$ cat config.mk
export PLATFORM = asap7
export DESIGN_NAME = vend_controller
export DESIGN_NICKNAME = d
export VERILOG_FILES = /design/src/rtl/vend_pkg.sv /design/src/rtl/vend_controller_rise_detect.sv /design/src/rtl/vend_controller.sv
export SDC_FILE = /design/constraint.sdc
export NUM_CORES = 1
export LEC_CHECK = 0
export BUFFER_PORTS_ARGS = -buffer_cell BUFx2_ASAP7_75t_R
export CAP_MARGIN = 10
export CELL_PAD_IN_SITES_DETAIL_PLACEMENT = 1
export CELL_PAD_IN_SITES_GLOBAL_PLACEMENT = 1
export CORE_ASPECT_RATIO = 1.2
export CORE_MARGIN = 1
export CORE_UTILIZATION = 37
export CORNER = WC
export CTS_CLUSTER_DIAMETER = 30
export DETAILED_ROUTE_END_ITERATION = 10
export GPL_ROUTABILITY_DRIVEN = 0
export PLACE_DENSITY = 0.73
export SETUP_SLACK_MARGIN = 20.0
export SKIP_LAST_GASP = 1
export SLEW_MARGIN = 10
export SYNTH_ARGS = -nofsm -noshare
export SYNTH_HDL_FRONTEND = slang
export SYNTH_SLANG_ARGS = --single-unit
$ cat constraint.sdc
# times in ps, capacitances in fF
create_clock -name clk -period 360 [get_ports clk]
set_input_delay 72 -clock clk [delete_from_list [all_inputs] [get_ports clk]]
set_output_delay 72 -clock clk [all_outputs]
set_load 1 [all_outputs]
$ cat src/rtl/vend_pkg.sv
// Shared types and constants for the vending purchase controller:
// item prices, FSM state encoding and the item-to-price lookup.
package vend_pkg;

  localparam logic [7:0] PRICE_APPLE  = 8'd75;
  localparam logic [7:0] PRICE_BANANA = 8'd20;
  localparam logic [7:0] PRICE_CARROT = 8'd30;
  localparam logic [7:0] PRICE_DATE   = 8'd40;

  typedef enum logic [2:0] {
    ST_IDLE     = 3'd0,
    ST_CHECK    = 3'd1,
    ST_DEBIT    = 3'd2,
    ST_SETTLE   = 3'd3,
    ST_DISPENSE = 3'd4,
    ST_DENY     = 3'd5
  } state_t;

  typedef enum logic [1:0] {
    ITEM_APPLE  = 2'd0,
    ITEM_BANANA = 2'd1,
    ITEM_CARROT = 2'd2,
    ITEM_DATE   = 2'd3
  } item_t;

  function automatic logic [7:0] item_price(input item_t item);
    logic [7:0] price;
    case (item)
      ITEM_APPLE:  price = PRICE_APPLE;
      ITEM_BANANA: price = PRICE_BANANA;
      ITEM_CARROT: price = PRICE_CARROT;
      ITEM_DATE:   price = PRICE_DATE;
      default:     price = PRICE_APPLE;
    endcase
    return price;
  endfunction

endpackage

$ cat src/rtl/vend_controller_rise_detect.sv
// Four-lane rising-edge detector. History resets high so a level already
// asserted when reset releases is not seen as a new edge.
module rise_detect (
  input  logic       clk,
  input  logic       reset,
  input  logic [3:0] i_level,
  output logic [3:0] o_rise
);

  logic [3:0] r_hist;

  // previous-cycle level of each input
  always_ff @(posedge clk or negedge reset) begin
    if (!reset) begin
      r_hist <= 4'b1111;
    end else begin
      r_hist <= i_level;
    end
  end

  assign o_rise = i_level & ~r_hist;

endmodule

$ cat src/rtl/vend_controller.sv
// Purchase controller: latches one button edge in IDLE, checks price against
// credit, issues one debit pulse to the piggy bank, then a timed chute strobe.
module vend_controller
  import vend_pkg::*;
#(
  parameter int unsigned DISPENSE_CYCLES = 4
) (
  input  logic       clk,
  input  logic       reset,
  input  logic [7:0] credit,
  input  logic       sel_apple,
  input  logic       sel_banana,
  input  logic       sel_carrot,
  input  logic       sel_date,
  output logic       apple,
  output logic       banana,
  output logic       carrot,
  output logic       date,
  output logic [3:0] dispense,
  output logic       deny,
  output logic       busy
);

  localparam logic [3:0] CNT_LOAD = 4'(DISPENSE_CYCLES - 1);

  state_t     r_state;
  state_t     w_next_state;
  item_t      r_item;
  item_t      w_next_item;
  logic [3:0] r_cnt;
  logic [3:0] w_next_cnt;
  logic [3:0] w_rise;

  rise_detect u_rise (
    .clk     (clk),
    .reset   (reset),
    .i_level ({sel_apple, sel_banana, sel_carrot, sel_date}),
    .o_rise  (w_rise)
  );

  // state, latched item and dispense counter
  always_ff @(posedge clk or negedge reset) begin
    if (!reset) begin
      r_state <= ST_IDLE;
      r_item  <= ITEM_APPLE;
      r_cnt   <= 4'd0;
    end else begin
      r_state <= w_next_state;
      r_item  <= w_next_item;
      r_cnt   <= w_next_cnt;
    end
  end

  // next-state logic; edges outside IDLE are simply dropped
  always_comb begin
    w_next_state = r_state;
    w_next_item  = r_item;
    w_next_cnt   = r_cnt;
    case (r_state)
      ST_IDLE: begin
        if (w_rise != 4'b0000) begin
          w_next_state = ST_CHECK;
          if (w_rise[3]) begin
            w_next_item = ITEM_APPLE;
          end else if (w_rise[2]) begin
            w_next_item = ITEM_BANANA;
          end else if (w_rise[1]) begin
            w_next_item = ITEM_CARROT;
          end else begin
            w_next_item = ITEM_DATE;
          end
        end else begin
          w_next_state = ST_IDLE;
        end
      end
      ST_CHECK: begin
        if (credit >= item_price(r_item)) begin
          w_next_state = ST_DEBIT;
        end else begin
          w_next_state = ST_DENY;
        end
      end
      ST_DEBIT:  w_next_state = ST_SETTLE;
      ST_SETTLE: begin
        w_next_state = ST_DISPENSE;
        w_next_cnt   = CNT_LOAD;
      end
      ST_DISPENSE: begin
        if (r_cnt == 4'd0) begin
          w_next_state = ST_IDLE;
        end else begin
          w_next_cnt = r_cnt - 4'd1;
        end
      end
      ST_DENY:   w_next_state = ST_IDLE;
      default:   w_next_state = ST_IDLE;
    endcase
  end

  // Moore output decode from registered state and item
  always_comb begin
    apple    = 1'b0;
    banana   = 1'b0;
    carrot   = 1'b0;
    date     = 1'b0;
    dispense = 4'b0000;
    deny     = 1'b0;
    busy     = (r_state != ST_IDLE);
    case (r_state)
      ST_DEBIT: begin
        case (r_item)
          ITEM_APPLE:  apple  = 1'b1;
          ITEM_BANANA: banana = 1'b1;
          ITEM_CARROT: carrot = 1'b1;
          ITEM_DATE:   date   = 1'b1;
          default:     apple  = 1'b0;
        endcase
      end
      ST_DISPENSE: dispense = 4'b1000 >> r_item;
      ST_DENY:     deny     = 1'b1;
      default:     deny     = 1'b0;
    endcase
  end

endmodule

## Word-level counts from Yosys, hierarchy flattened

Index checks and enable logic that the tools add are counted.

- Output and inout bits: 10
- Flip-flop bits (word level): 13
- Bits of input ports: 14

- Add/sub/neg operators: 1
- Muxes and demuxes: 21
- Equal/unequal tests: 10
- $lt $le $gt $ge: 1
- Bitwise operators: 2
- Shift operators: 1
- Reductions and logical operators: 8

Operator list:

| operator | number |
|---|---|
| 8-bit one-hot mux with 4 select lines | 1 |
| 3-bit one-hot mux with 5 select lines | 1 |
| 1-bit two-way mux | 11 |
| 8-bit greater-or-equal comparator | 1 |
| 4-bit two-way mux | 2 |
| 8-bit two-way mux | 1 |
| 4-bit one-hot mux with 2 select lines | 1 |
| 3-bit by 2-bit equality test with 1-bit output, second input constant | 2 |
| 3-bit equality test, second input constant | 2 |
| 3-bit two-way mux | 2 |
| 4-bit bitwise AND | 1 |
| 2-bit equality test, second input constant | 2 |
| 4-bit logical NOT | 1 |
| 2-bit two-way mux | 2 |
| 2-bit inequality test, second input constant | 2 |
| 4-bit NOT | 1 |
| 2-bit AND reduction | 2 |
| 4-bit nonzero test | 1 |
| 4-bit by 2-bit >> shifter with 4-bit output, first input constant | 1 |
| 4-bit by 1-bit subtractor with 4-bit output, second input constant | 1 |
| 3-bit by 1-bit equality test with 1-bit output, second input constant | 1 |
| 3-bit logical NOT | 1 |
| 3-bit nonzero test | 1 |
| 2-bit by 1-bit equality test with 1-bit output, second input constant | 1 |
| 2 further kinds | 2 |

## Longest topological paths before layout

Gate-level depths: netlist (run 1).

- Depth in word-level cells: 6
- Gate-level depth with buffers: 7

## Cells and area by module

From an unflattened synthesis (run 1), not the netlist that was laid out.

- Cells, all modules: 93
- Area total of the unflattened synthesis: 12.758 um^2

Modules (own cells, without submodules):

| module | area an instance (um^2) | cells an instance | times used | seq. area each (um^2) |
|---|---|---|---|---|
| vend_controller | 10.614 | 84 | 1 | 3.412 |
| rise_detect | 2.143 | 9 | 1 | 1.516 |

## Least setup slack after synthesis (run 1)

Ideal clock, no wire load.

- Path type: reg-to-reg
- From: reg r_item[1]
- To: reg r_state[1]
- Clock period less this slack: 387.9 ps
- Data required time: 349.4 ps
- Slack: -27.9 ps
- Arrival time: 377.4 ps
- Buffers on the path: 2
- Cell stages (with the launch flop): 8
- Cells stage by stage: DFFASRHQNx1 -> BUFx6f -> OA31x2 -> OA22x2 -> OR3x1 -> AO21x1 -> OA211x2 -> BUFx6f

- Cells in the longest elaborated chain, start to end: 6
- Elaborated cells between the ends (all ways): 9
- Those cells by class: order compare: 1; eq/ne: 3; mux: 4; reduce/logical: 1

Ends and longest elaborated chain:

| element | RTL line | RTL |
|---|---|---|
| from (decl) | vend_controller.sv:28 | `item_t r_item;` |
| from (signal assigned) | vend_controller.sv:49 | `r_item <= w_next_item;` |
| 2-bit equality test (tied with other cells) | vend_pkg.sv:28 | `case (item)` |
| 8-bit one-hot mux with 4 select lines * | vend_pkg.sv:28 |  |
| 8-bit two-way mux * | vend_controller.sv:59 | `case (r_state)` |
| 8-bit greater-or-equal comparator * | vend_controller.sv:77 | `if (credit >= item_price(r_item)) begin` |
| 3-bit two-way mux * | vend_controller.sv:77 |  |
| 3-bit one-hot mux with 5 select lines * | vend_controller.sv:59 |  |
| to (signal assigned) | vend_controller.sv:48 | `r_state <= w_next_state;` |
| to (decl) | vend_controller.sv:26 | `state_t r_state;` |

Every way passes the cells marked *; elsewhere a longest branch is shown, timed or not. The select of a mux whose other input is x is not followed.
A chain may end at the register's enable or synchronous reset.

## Worst setup path in the final report (run 1)

- From: reg r_item[0]
- To: reg r_state[0]

Same word-level chain as after synthesis.

==> reports/metrics.cfg, run 1 <==
[timing]
relSlewSlack = 0.682
tightestPinTransition_ps = 102
period_share = 1.12
final.setup.tns_ps = -389
period_minus_slack_ps = 402
skew_ps = 4.73
max_freq_mhz = 2490
drv_slew = 0
setup_viol_count_final = 14
final_hold_viol_count = 0
setup_slack_ps = -41.6
rsz0062_at_grt = yes

[placement]
dp_slack_ps = -14.9
dp_hpwl_um = 221
portBuffers = 23

[detailed_routing]
routedWlPerCell_um = 1.56
num_vias = 1070
via_per_inst = 5.46
post-route-drc-count = 0
antenna_left = 0
initialDrtViolationCount = 16
dr.pass1.iters = 3
wl_um = 305

[global_routing]
grt_pass1_wl_um = 483
grt_pass1_vias = 1026
grt_max_degree = 14
track_usage = 0.0646
overflow = 0

[floorplan]
fp.dieH_um = 8.33
core_um2 = 32.5
start_util = 0.380
pin_count = 24
rows = 23
die_x_um = 7.28
die_area_um2 = 60.6

[finish]
regArea_um2 = 4.93
drive_above_1_share = 0.513
antennaDiodeCount = 0
final_common_cell = BUFx2
final_nets = 165
layout_common_cells = BUFx2, BUFx3, DFFASRHQNx1, TIEHIx1
num-fill-cells = 253
multi_input_area_um2 = 6.68
syn2layout_area_growth_pct = 51.3

[setup_path]
reg2reg_to = r_state[0]$_DFFE_PN0P_
reg2reg_depth = 7
r2r_slack_ps = -42
endpoint = r_state[0]$_DFFE_PN0P_
crit_required_ps = 392
cp-startpoint = r_item[0]$_DFFE_PN0P_
end_kind = flop
arrival_ps = 434
path_max_fanout = 6
regToRegStartpoint = r_item[0]$_DFFE_PN0P_
cp_slowest_cell = DFFASRHQNx1
crit_chain = BUFx6f, BUFx6f, XNOR2x1, AO21x1, OA211x2, AO21x1, NAND3x1
path_class = flop to flop
critical-path-max-stage-delay_ps = 107
start_kind = flop

[pwr]
p_leak_nw = 201
ir_drop_v = 0.00746
powerDensity_mw_per_mm2 = 12300

[min_path]
hold_path.class = input pin to flop

[clock_tree]
numCtsBuffers = 3
clock_tree.root_cell = BUFx2
max-clock-path-buffers = 2
clk_latency_ps = 62
cts.sinks = 13
clkTransAtPathRegs_ps = 38
cts_tree = built
htree_levels = 1
cts_hold_buf = 0

[synth]
synthDistinctLibCells = 30
post-synth-top-area-cell = DFFASRHQNx1
avgSynthCellArea_um2 = 0.139
syn_area_um2 = 12.4
synth.area.top_cells = DFFASRHQNx1, AO21x1, NAND2x1
synth_compound_area_frac = 0.233
synthSimpleGateAreaFrac = 0.256
syn_inst = 89
synth_seq_cells = 13
synthAdderAreaFrac = 0
synth-seq-area-share = 0.399
synth_xor_area_frac = 0.0271
yosys_warnings = 1
synth_top_area_frac = 0.399
synth_comb_area_leader = simple AND/OR/NAND/NOR gates

[job]
maxCapViolations = 0

[outcome]
violations = setup timing
status = finished, violations left

==> sequential cells by signal, summed over array words and instances, names as in the netlist <==
signal and flops:
r_state 3, r_item 2, u_rise.r_hist 4, r_cnt 4
==> worst min path at each step <==
| stage | start | end | slack, ps | depth (start not counted) |
|---|---|---|---|---|
| 5_1_grt | sel_date | u_rise.r_hist[0]$_DFF_PN1_ | 2 | 1 |
| 6_report | sel_date | u_rise.r_hist[0]$_DFF_PN1_ | 7 | 1 |
| 3_5_place_dp | sel_date | u_rise.r_hist[0]$_DFF_PN1_ | 81 | 1 |
| 3_3_place_gp | sel_date | u_rise.r_hist[0]$_DFF_PN1_ | 81 | 1 |
| 2_1_floorplan | reset | u_rise.r_hist[0]$_DFF_PN1_ | 29 | 0 |
| 4_1_cts | sel_date | u_rise.r_hist[0]$_DFF_PN1_ | 6 | 1 |
==> cells by family after synthesis <==
| group | Yosys count |
|---|---|
| buf+inv | 15 |
| simple gates | 34 |
| xor+xnor | 2 |
| other cells | 1 |
| compound gates | 24 |
| flops | 13 |
==> cells in the mapped netlist <==
cell type    instances
NAND2x1              7
NOR2x1               6
OR2x2                2
BUFx6f               2
AND3x1               6
OA31x2               1
AND2x2               3
AOI22x1              2
AND5x1               1
AO21x1               7
NAND3x1              1
DFFASRHQNx1         13
OR4x1                1
INVx1               10
OA211x2              2
BUFx2                1
AOI221x1             1
BUFx3                1
AO32x1               2
OA21x2               4
XOR2x2               1
AND4x1               3
AO221x1              1
AND4x2               1
OA22x2               1
AO22x1               3
BUFx4f               1
XNOR2x1              1
TIEHIx1              1
OR3x1                3
==> cell type report <==
| class | instances | area share |
|---|---|---|
| tie | 13 | 0.0304 |
| tap | 46 | 0.0717 |
| multi-input combinational | 60 | 0.357 |
| timing repair buffer | 50 | 0.227 |
| inverter | 10 | 0.0281 |
| sequential | 13 | 0.263 |
| clock buffer | 4 | 0.0226 |
==> where the power goes <==
part	switching [mW]	internal [mW]	leakage, nW
sequential	0.0104	0.0420	30.9
clock	0.0113	0.0157	7.07
combinational	0.0670	0.0836	163
==> layer usage <==
metal	up-vias	GRT usage	wire length, um
M1	422	-	-
M2	578	0.133	105
M3	60	0.136	158
M4	10	0.0254	33
M5	0	0.0197	8
M6	0	0	0
M7	-	0	0
==> what timing repair did <==
item | in CTS | in global routing
resized for setup | 23 | 5
setup endpoints to repair | 14 | 17
setup buffers | 13 | 4
pin swaps | 8 | 5
==> worst max-delay path, delay by kind of cell (launching register included) <==
kind                   cells  cell delay (ps)
flip-flops                 1              107
XOR/XNOR                   1               29
AND/OR/NAND/NOR            1               24
buffers and inverters      2               74
AO/OA/AOI/OAI              3              136
==> per-stage QoR <==
stage | power, mW | utilization | instances | hold slack, ps | instance area (um2)
6_report | 0.230 | 0.575 | 196 | 7.05 | 18.7
3_3_place_gp | 0.162 | 0.498 | 175 | 80.6 | 16.2
4_1_cts | 0.220 | 0.560 | 192 | 6.37 | 18.2
5_1_grt | 0.239 | 0.575 | 196 | 2.05 | 18.7
3_5_place_dp | 0.163 | 0.498 | 175 | 81.0 | 16.2
2_1_floorplan | 0.139 | - | 101 | 29.2 | 12.9
Power figures use the tool's default switching activity.
==> inputs of run 2 (changes only) <==
==> constraint.sdc (replaced) <==
# times in ps, capacitances in fF
create_clock -name clk -period 360 [get_ports clk]
set_input_delay 18 -clock clk [delete_from_list [all_inputs] [get_ports clk]]
set_output_delay 18 -clock clk [all_outputs]
set_load 1 [all_outputs]
==> run 2 against run 1 <==
Hold slack got worse by 1.5 ps. Non-clock buffer count rose by 10. Flip-flop and latch count stayed put. Final cell count rose by 5.1%. First-iteration DRC count shrank 19%. The flow still finishes with violations (setup timing). Power down 6.4%. Critical endpoint unchanged. Critical path depth down 1. Count of clock-buffer cells in the layout unchanged. Sequential power down 7.3%. Utilization grew 0.99 points. Largest power group unchanged. Register-to-register slack improved by 27 ps. Routed wire length grew 8.2%.
==> reports/metrics.cfg, run 2 (same netlist as run 1, synthesis figures left out) <==
[floorplan]
pin_count = 24  ; unchanged
die_x_um = 7.28  ; unchanged
core_um2 = 32.5  ; unchanged
fp.dieH_um = 8.33  ; unchanged
rows = 23  ; unchanged
die_area_um2 = 60.6  ; unchanged
start_util = 0.380  ; unchanged

[detailed_routing]
post-route-drc-count = 0  ; unchanged
antenna_left = 0  ; unchanged
dr.pass1.iters = 2  ; -1
num_vias = 1104  ; +3.2%
m2Wirelength_um = 113  ; +7.6%
via_per_inst = 5.36  ; -1.8%
route.m3.wl_um = 181  ; +15%
routedWlPerCell_um = 1.60  ; +2.9%
m4_length_um = 28  ; -15%
wl_um = 330  ; +8.2%
initialDrtViolationCount = 13  ; -3

[pwr]
powerDensity_mw_per_mm2 = 11300  ; -8.0%
p_leak_nw = 203  ; +0.95%
ir_drop_v = 0.00655  ; -12%

[global_routing]
grt_pass1_vias = 1141  ; +11%
track_usage = 0.0670  ; +0.00245
overflow = 0  ; unchanged
grt_pass1_wl_um = 509  ; +5.4%
grt_max_degree = 14  ; unchanged

[timing]
skew_ps = 4.35  ; -0.377 ps
tightestPinTransition_ps = 101  ; -1.14 ps
drv_slew = 0  ; unchanged
relSlewSlack = 0.685  ; +0.00357
rsz0062_at_grt = yes
final.setup.tns_ps = -48.9  ; +340 ps
final_hold_viol_count = 0  ; unchanged
period_minus_slack_ps = 374  ; -27.2 ps
period_share = 1.04  ; -0.0756
setup_viol_count_final = 8  ; -6
max_freq_mhz = 2670  ; +7.3%
setup_slack_ps = -14.4  ; +27.2 ps

[finish]
drive_above_1_share = 0.531  ; +0.0179
syn2layout_area_growth_pct = 53.9
final_util = 0.585  ; +0.00986
num-fill-cells = 275  ; +8.7%
antennaDiodeCount = 0  ; unchanged
final_nets = 175  ; +6.1%
biggestRegsByFlops = r_cnt x4, u_rise.r_hist x4, r_state x3
fin_area_um2 = 19.0  ; +1.7%
final_common_cell = BUFx2
layout_common_cells = BUFx2, DFFASRHQNx1, TIEHIx1

[min_path]
hold_path.class = input pin to async pin

[setup_path]
cp-startpoint = r_item[0]$_DFFE_PN0P_
path_max_fanout = 5  ; -1
crit_required_ps = 390  ; -2 ps
regToRegStartpoint = r_item[0]$_DFFE_PN0P_
end_kind = flop
start_kind = flop
reg2reg_depth = 6  ; -1
path_class = flop to flop
arrival_ps = 405  ; -29 ps

[clock_tree]
max-clock-path-buffers = 2  ; unchanged
clock_tree.root_cell = BUFx2
clkTransAtPathRegs_ps = 36  ; -2 ps
htree_levels = 1  ; unchanged
cts_tree = built
numCtsBuffers = 3  ; unchanged
clk_latency_ps = 60  ; -2 ps
cts.sinks = 13  ; unchanged

[placement]
postPlaceCellArea_um2 = 16.4  ; +1.3%
dp_hpwl_um = 251  ; +14%
portBuffers = 23  ; unchanged

[job]
maxCapViolations = 0  ; unchanged

[outcome]
status = finished, violations left
violations = setup timing

==> run 2: cell types whose count changed in the layout (fill, tap and decap cells not counted), moves of 2 or more <==
cell,change
BUFx3,-4
NOR2x2,-2
NOR2x1,+2
INVx1,+2
BUFx2,+17
==> run 2: metal layers <==
metal | share of wire | track usage | up-vias
M6 | 0 | 0 | 0
M2 | 0.34 | 0.128 | 596
M4 | 0.085 | 0.0212 | 11
M1 | - | - | 442
M3 | 0.55 | 0.153 | 55
M7 | 0 | 0 | -
M5 | 0.021 | 0.0190 | 0
==> run 2: area by class of cell <==
| class | instances | area (um2) | area share |
|---|---|---|---|
| tap | 46 | 1.34 | 0.0705 |
| tie | 13 | 0.569 | 0.0299 |
| inverter | 10 | 0.467 | 0.0245 |
| sequential | 13 | 4.93 | 0.259 |
| multi-input combinational | 60 | 6.63 | 0.349 |
| clock buffer | 4 | 0.292 | 0.0153 |
| timing repair buffer | 60 | 4.80 | 0.252 |
==> run 2: worst max-delay path, cell delays in order, from the launching register on <==
cell,delay (ps)
DFFASRHQNx1,113
BUFx6f,43
XNOR2x1,30
AO21x1,33
OA211x2,57
AO21x1,45
NAND3x1,22
==> run 2: power breakdown <==
group / internal, mW / switching, mW
combinational: 0.0792 / 0.0682
clock: 0.00876 / 0.0104
sequential: 0.0420 / 0.00659
total: 0.130 / 0.0852
==> run 2: final timing paths <==
kind | endpoint | slack, ps
max | r_state[0]$_DFFE_PN0P_ | -14
min | r_state[1]$_DFFE_PN0P_ | 6
max reg2reg | r_state[0]$_DFFE_PN0P_ | -14
min reg2reg | r_cnt[3]$_DFFE_PN0P_ | 102
max in group asynchronous | u_rise.r_hist[3]$_DFF_PN1_ | 291
min in group clk | u_rise.r_hist[0]$_DFF_PN1_ | 9
==> run 2: metrics by stage <==
stage | total power [mW] | instances | setup slack [ps] | hold WS, ps
final | 0.215 | 206 | -14.4 | 5.58
after CTS | 0.200 | 201 | -10.9 | 3.58
after global placement | 0.165 | 178 | -3.25 | 26.7
after global routing | 0.224 | 206 | -22.6 | 4.20
after floorplan | 0.139 | 101 | -27.8 | -24.8
after detailed placement | 0.167 | 178 | -9.72 | 27.2
==> run 2: repair_timing <==
item / in CTS / in global routing
setup buffers: 8 / 5
hold endpoints to repair: 17 / 0
gates cloned: 1 / 0
resized for setup: 3 / 12
setup endpoints to repair: 12 / 15
hold buffers: 10 / 0
pin swaps: 4 / 7
==> inputs of run 3 (changes only) <==
- ABC_AREA: not set -> 1
- CORE_UTILIZATION: 37 -> 38
==> run 3 against run 2 <==
The run now ends clean. First-iteration DRC count shrank 31%. Register-to-register slack gained 28 ps. Combinational power increased by 5%. Sequential share of layout area decreased by 1.3 points. Clock skew grew 0.72 ps. Hold slack worse by 1.8 ps. Sequential power up 2%. Count of clock-buffer cells in the layout did not move. Flip-flop and latch count stayed put. Largest power group unchanged. Highest routed layer unchanged.
==> reports/metrics.cfg, run 3 <==
[outcome]
status = finished clean

[finish]
antennaDiodeCount = 0  ; unchanged
num-fill-cells = 295  ; +7.3%
final_common_cell = BUFx2
syn2layout_area_growth_pct = 38.5
layout_common_cells = BUFx2, INVx1, DFFASRHQNx1, TIEHIx1
biggestRegsByFlops = r_cnt x4, u_rise.r_hist x4, r_state x3
final_nets = 184  ; +5.1%
drive_above_1_share = 0.432  ; -0.0993
layout.cells.non_filler = 217  ; +5.3%
fin_area_um2 = 20.0  ; +5.4%
final_util = 0.556  ; -0.0287

[detailed_routing]
dr.pass1.iters = 2  ; unchanged
num_vias = 1095  ; -0.82%
initialDrtViolationCount = 9  ; -4
routedWlPerCell_um = 1.41  ; -12%
via_per_inst = 5.05  ; -5.8%
wl_um = 305  ; -7.6%
post-route-drc-count = 0  ; unchanged
antenna_left = 0  ; unchanged

[synth]
synthDistinctLibCells = 25  ; -17%
yosys_most_used_dff = DFFASRHQNx1
synth_seq_cells = 13  ; unchanged
synth.area.top_cells = DFFASRHQNx1, OAI21x1, NOR2x1
synth_common_cells = INVx1, DFFASRHQNx1, NOR2x1, OAI21x1, AND2x2
yosys_warnings = 1  ; unchanged
synth_top_area_frac = 0.340  ; -0.0582
async_reset_ff_frac = 1.00  ; unchanged
avgSynthCellArea_um2 = 0.129  ; -6.9%
synth-seq-area-share = 0.340  ; -0.0582
syn_area_um2 = 14.5  ; +17%
syn_inst = 112  ; +26%
synth_most_common_cell = INVx1
post-synth-top-area-cell = DFFASRHQNx1

[global_routing]
grt_pass1_vias = 1163  ; +1.9%
grt_max_degree = 14  ; unchanged
track_usage = 0.0584  ; -0.00865
overflow = 0  ; unchanged
grt_pass1_wl_um = 501  ; -1.6%

[floorplan]
die_x_um = 7.63  ; +4.9%
core_um2 = 36.0  ; +11%
die_area_um2 = 66.9  ; +10%
fp.dieH_um = 8.76  ; +5.2%
rows = 24  ; +4.3%
pin_count = 24  ; unchanged
start_util = 0.402  ; +0.0216

[placement]
dp_hpwl_um = 245  ; -2.4%
postPlaceCellArea_um2 = 18.0  ; +9.5%
dp_slack_ps = 11.7  ; +21.4 ps
placed_cells = 197  ; +11%
portBuffers = 23  ; unchanged

[timing]
period_share = 0.961  ; -0.0785
relSlewSlack = 0.690  ; +0.00445
skew_ps = 5.07  ; +0.719 ps
max_freq_mhz = 2890  ; +8.2%
final_hold_viol_count = 0  ; unchanged
tightestPinTransition_ps = 99.3  ; -1.43 ps
period_minus_slack_ps = 346  ; -28.3 ps
drv_slew = 0  ; unchanged
setup_viol_count_final = 0  ; -8
setup_slack_ps = 13.9  ; +28.3 ps
rsz0062_at_grt = yes

[setup_path]
reg2reg_depth = 8  ; +2
regToRegStartpoint = r_item[1]$_DFFE_PN0P_
r2r_slack_ps = 14  ; +28 ps
critical-path-max-stage-delay_ps = 93  ; -20 ps
crit_required_ps = 395  ; +4 ps
cp-startpoint = r_item[1]$_DFFE_PN0P_
cp_slowest_cell = DFFASRHQNx1
path_max_fanout = 8  ; +3
end_kind = flop
arrival_ps = 381  ; -24 ps
crit_chain = BUFx6f, BUFx2, XNOR2x2, NAND2x1, NAND3x1, NOR2x1, AOI21x1, OAI21x1
start_kind = flop
path_class = flop to flop
endpoint = r_state[1]$_DFFE_PN0P_
reg2reg_to = r_state[1]$_DFFE_PN0P_

[clock_tree]
max-clock-path-buffers = 2  ; unchanged
clkTransAtPathRegs_ps = 38  ; +2 ps
htree_levels = 1  ; unchanged
clk_latency_ps = 61  ; about the same
cts.sinks = 13  ; unchanged
cts_tree = built
clock_tree.root_cell = BUFx2
numCtsBuffers = 3  ; unchanged

[job]
maxCapViolations = 0  ; unchanged

[pwr]
clkPwrFrac = 0.087  ; -0.002
p_seq_frac = 0.221  ; -0.005
power.internal_uw = 120  ; -7.6%
p_switching_uw = 105  ; +23%
ir_drop_v = 0.00458  ; -30%
p_leak_nw = 217  ; +6.9%
p_comb_frac = 0.692  ; +0.007
powerDensity_mw_per_mm2 = 11200  ; -0.92%
switching_share = 0.465  ; +0.0692

[min_path]
hold_path.class = input pin to async pin

-- run 3: cell count changes after synthesis, moves of 4 or more --
cell and delta:
INVx1 +10, OAI21x1 +10, AOI21x1 +7, AND2x2 +6, AO21x1 -5, NOR2x1 +5
NOR3x1 +4
-- run 3: logic make-up after synthesis --
kind of cell,after synthesis,share of synthesized area
compound gates,25,0.198
xor+xnor,3,0.0342
buf+inv,25,0.109
flops,13,0.340
other cells,1,0.00302
simple gates,45,0.315
-- run 3: timing repair --
action / 4_1_cts / 5_1_grt
hold endpoints to repair: 17 / 0
pin swaps: 2 / 6
resized for setup: 8 / 12
setup endpoints to repair: 11 / 15
cloned: 0 / 0
hold buffers: 10 / 0
setup buffers: 4 / 2
-- run 3: critical path, delay by kind of cell, from the launching register on --
kind                   cells  cell delay [ps]
flip-flops                 1               93
buffers and inverters      2               77
XOR/XNOR                   1               55
AO/OA/AOI/OAI              2               36
AND/OR/NAND/NOR            3               59
-- run 3: routing by layer --
layer  share of wire  up-vias  GRT usage  routed length, um
M2              0.35      590      0.114                107
M5             0.020        0     0.0186                  6
M1                 -      453          -                  -
M3              0.55       42      0.130                167
M4             0.075       10     0.0192                 23
M7                 0        -          0                  0
M6                 0        0          0                  0
-- run 3: worst min-delay path by stage --
stage / startpoint / to / cells past startpoint
2_1_floorplan: reset / u_rise.r_hist[0]$_DFF_PN1_ / 0
3_3_place_gp: sel_apple / u_rise.r_hist[3]$_DFF_PN1_ / 1
3_5_place_dp: sel_apple / u_rise.r_hist[3]$_DFF_PN1_ / 1
4_1_cts: reset / r_item[1]$_DFFE_PN0P_ / 3
5_1_grt: reset / r_state[0]$_DFFE_PN0P_ / 3
6_report: reset / r_state[0]$_DFFE_PN0P_ / 3
-- run 3: cell type report --
class	instances	area, um2	share of cell area
sequential	13	4.93	0.246
tie	13	0.569	0.0284
timing repair buffer	43	3.56	0.177
inverter	23	1.12	0.0560
clock buffer	4	0.292	0.0145
tap	48	1.40	0.0698
multi-input combinational	73	8.18	0.408
-- run 3: per-stage QoR --
stage	TNS, ps	total power, mW	hold WS (ps)
floorplan	0	0.172	-24.8
global placement	0	0.187	26.3
detailed placement	0	0.190	26.6
CTS	0	0.220	5.17
global route	-0.00236	0.235	5.62
finish	0	0.225	3.77
-- run 3: power by group through the flow --
stage	sequential (mW)	combinational, mW	clock [mW]
floorplan	0.0524	0.119	0
global placement	0.0502	0.137	0
detailed placement	0.0509	0.139	0
CTS	0.0497	0.150	0.0197
global route	0.0503	0.164	0.0206
finish	0.0497	0.156	0.0196
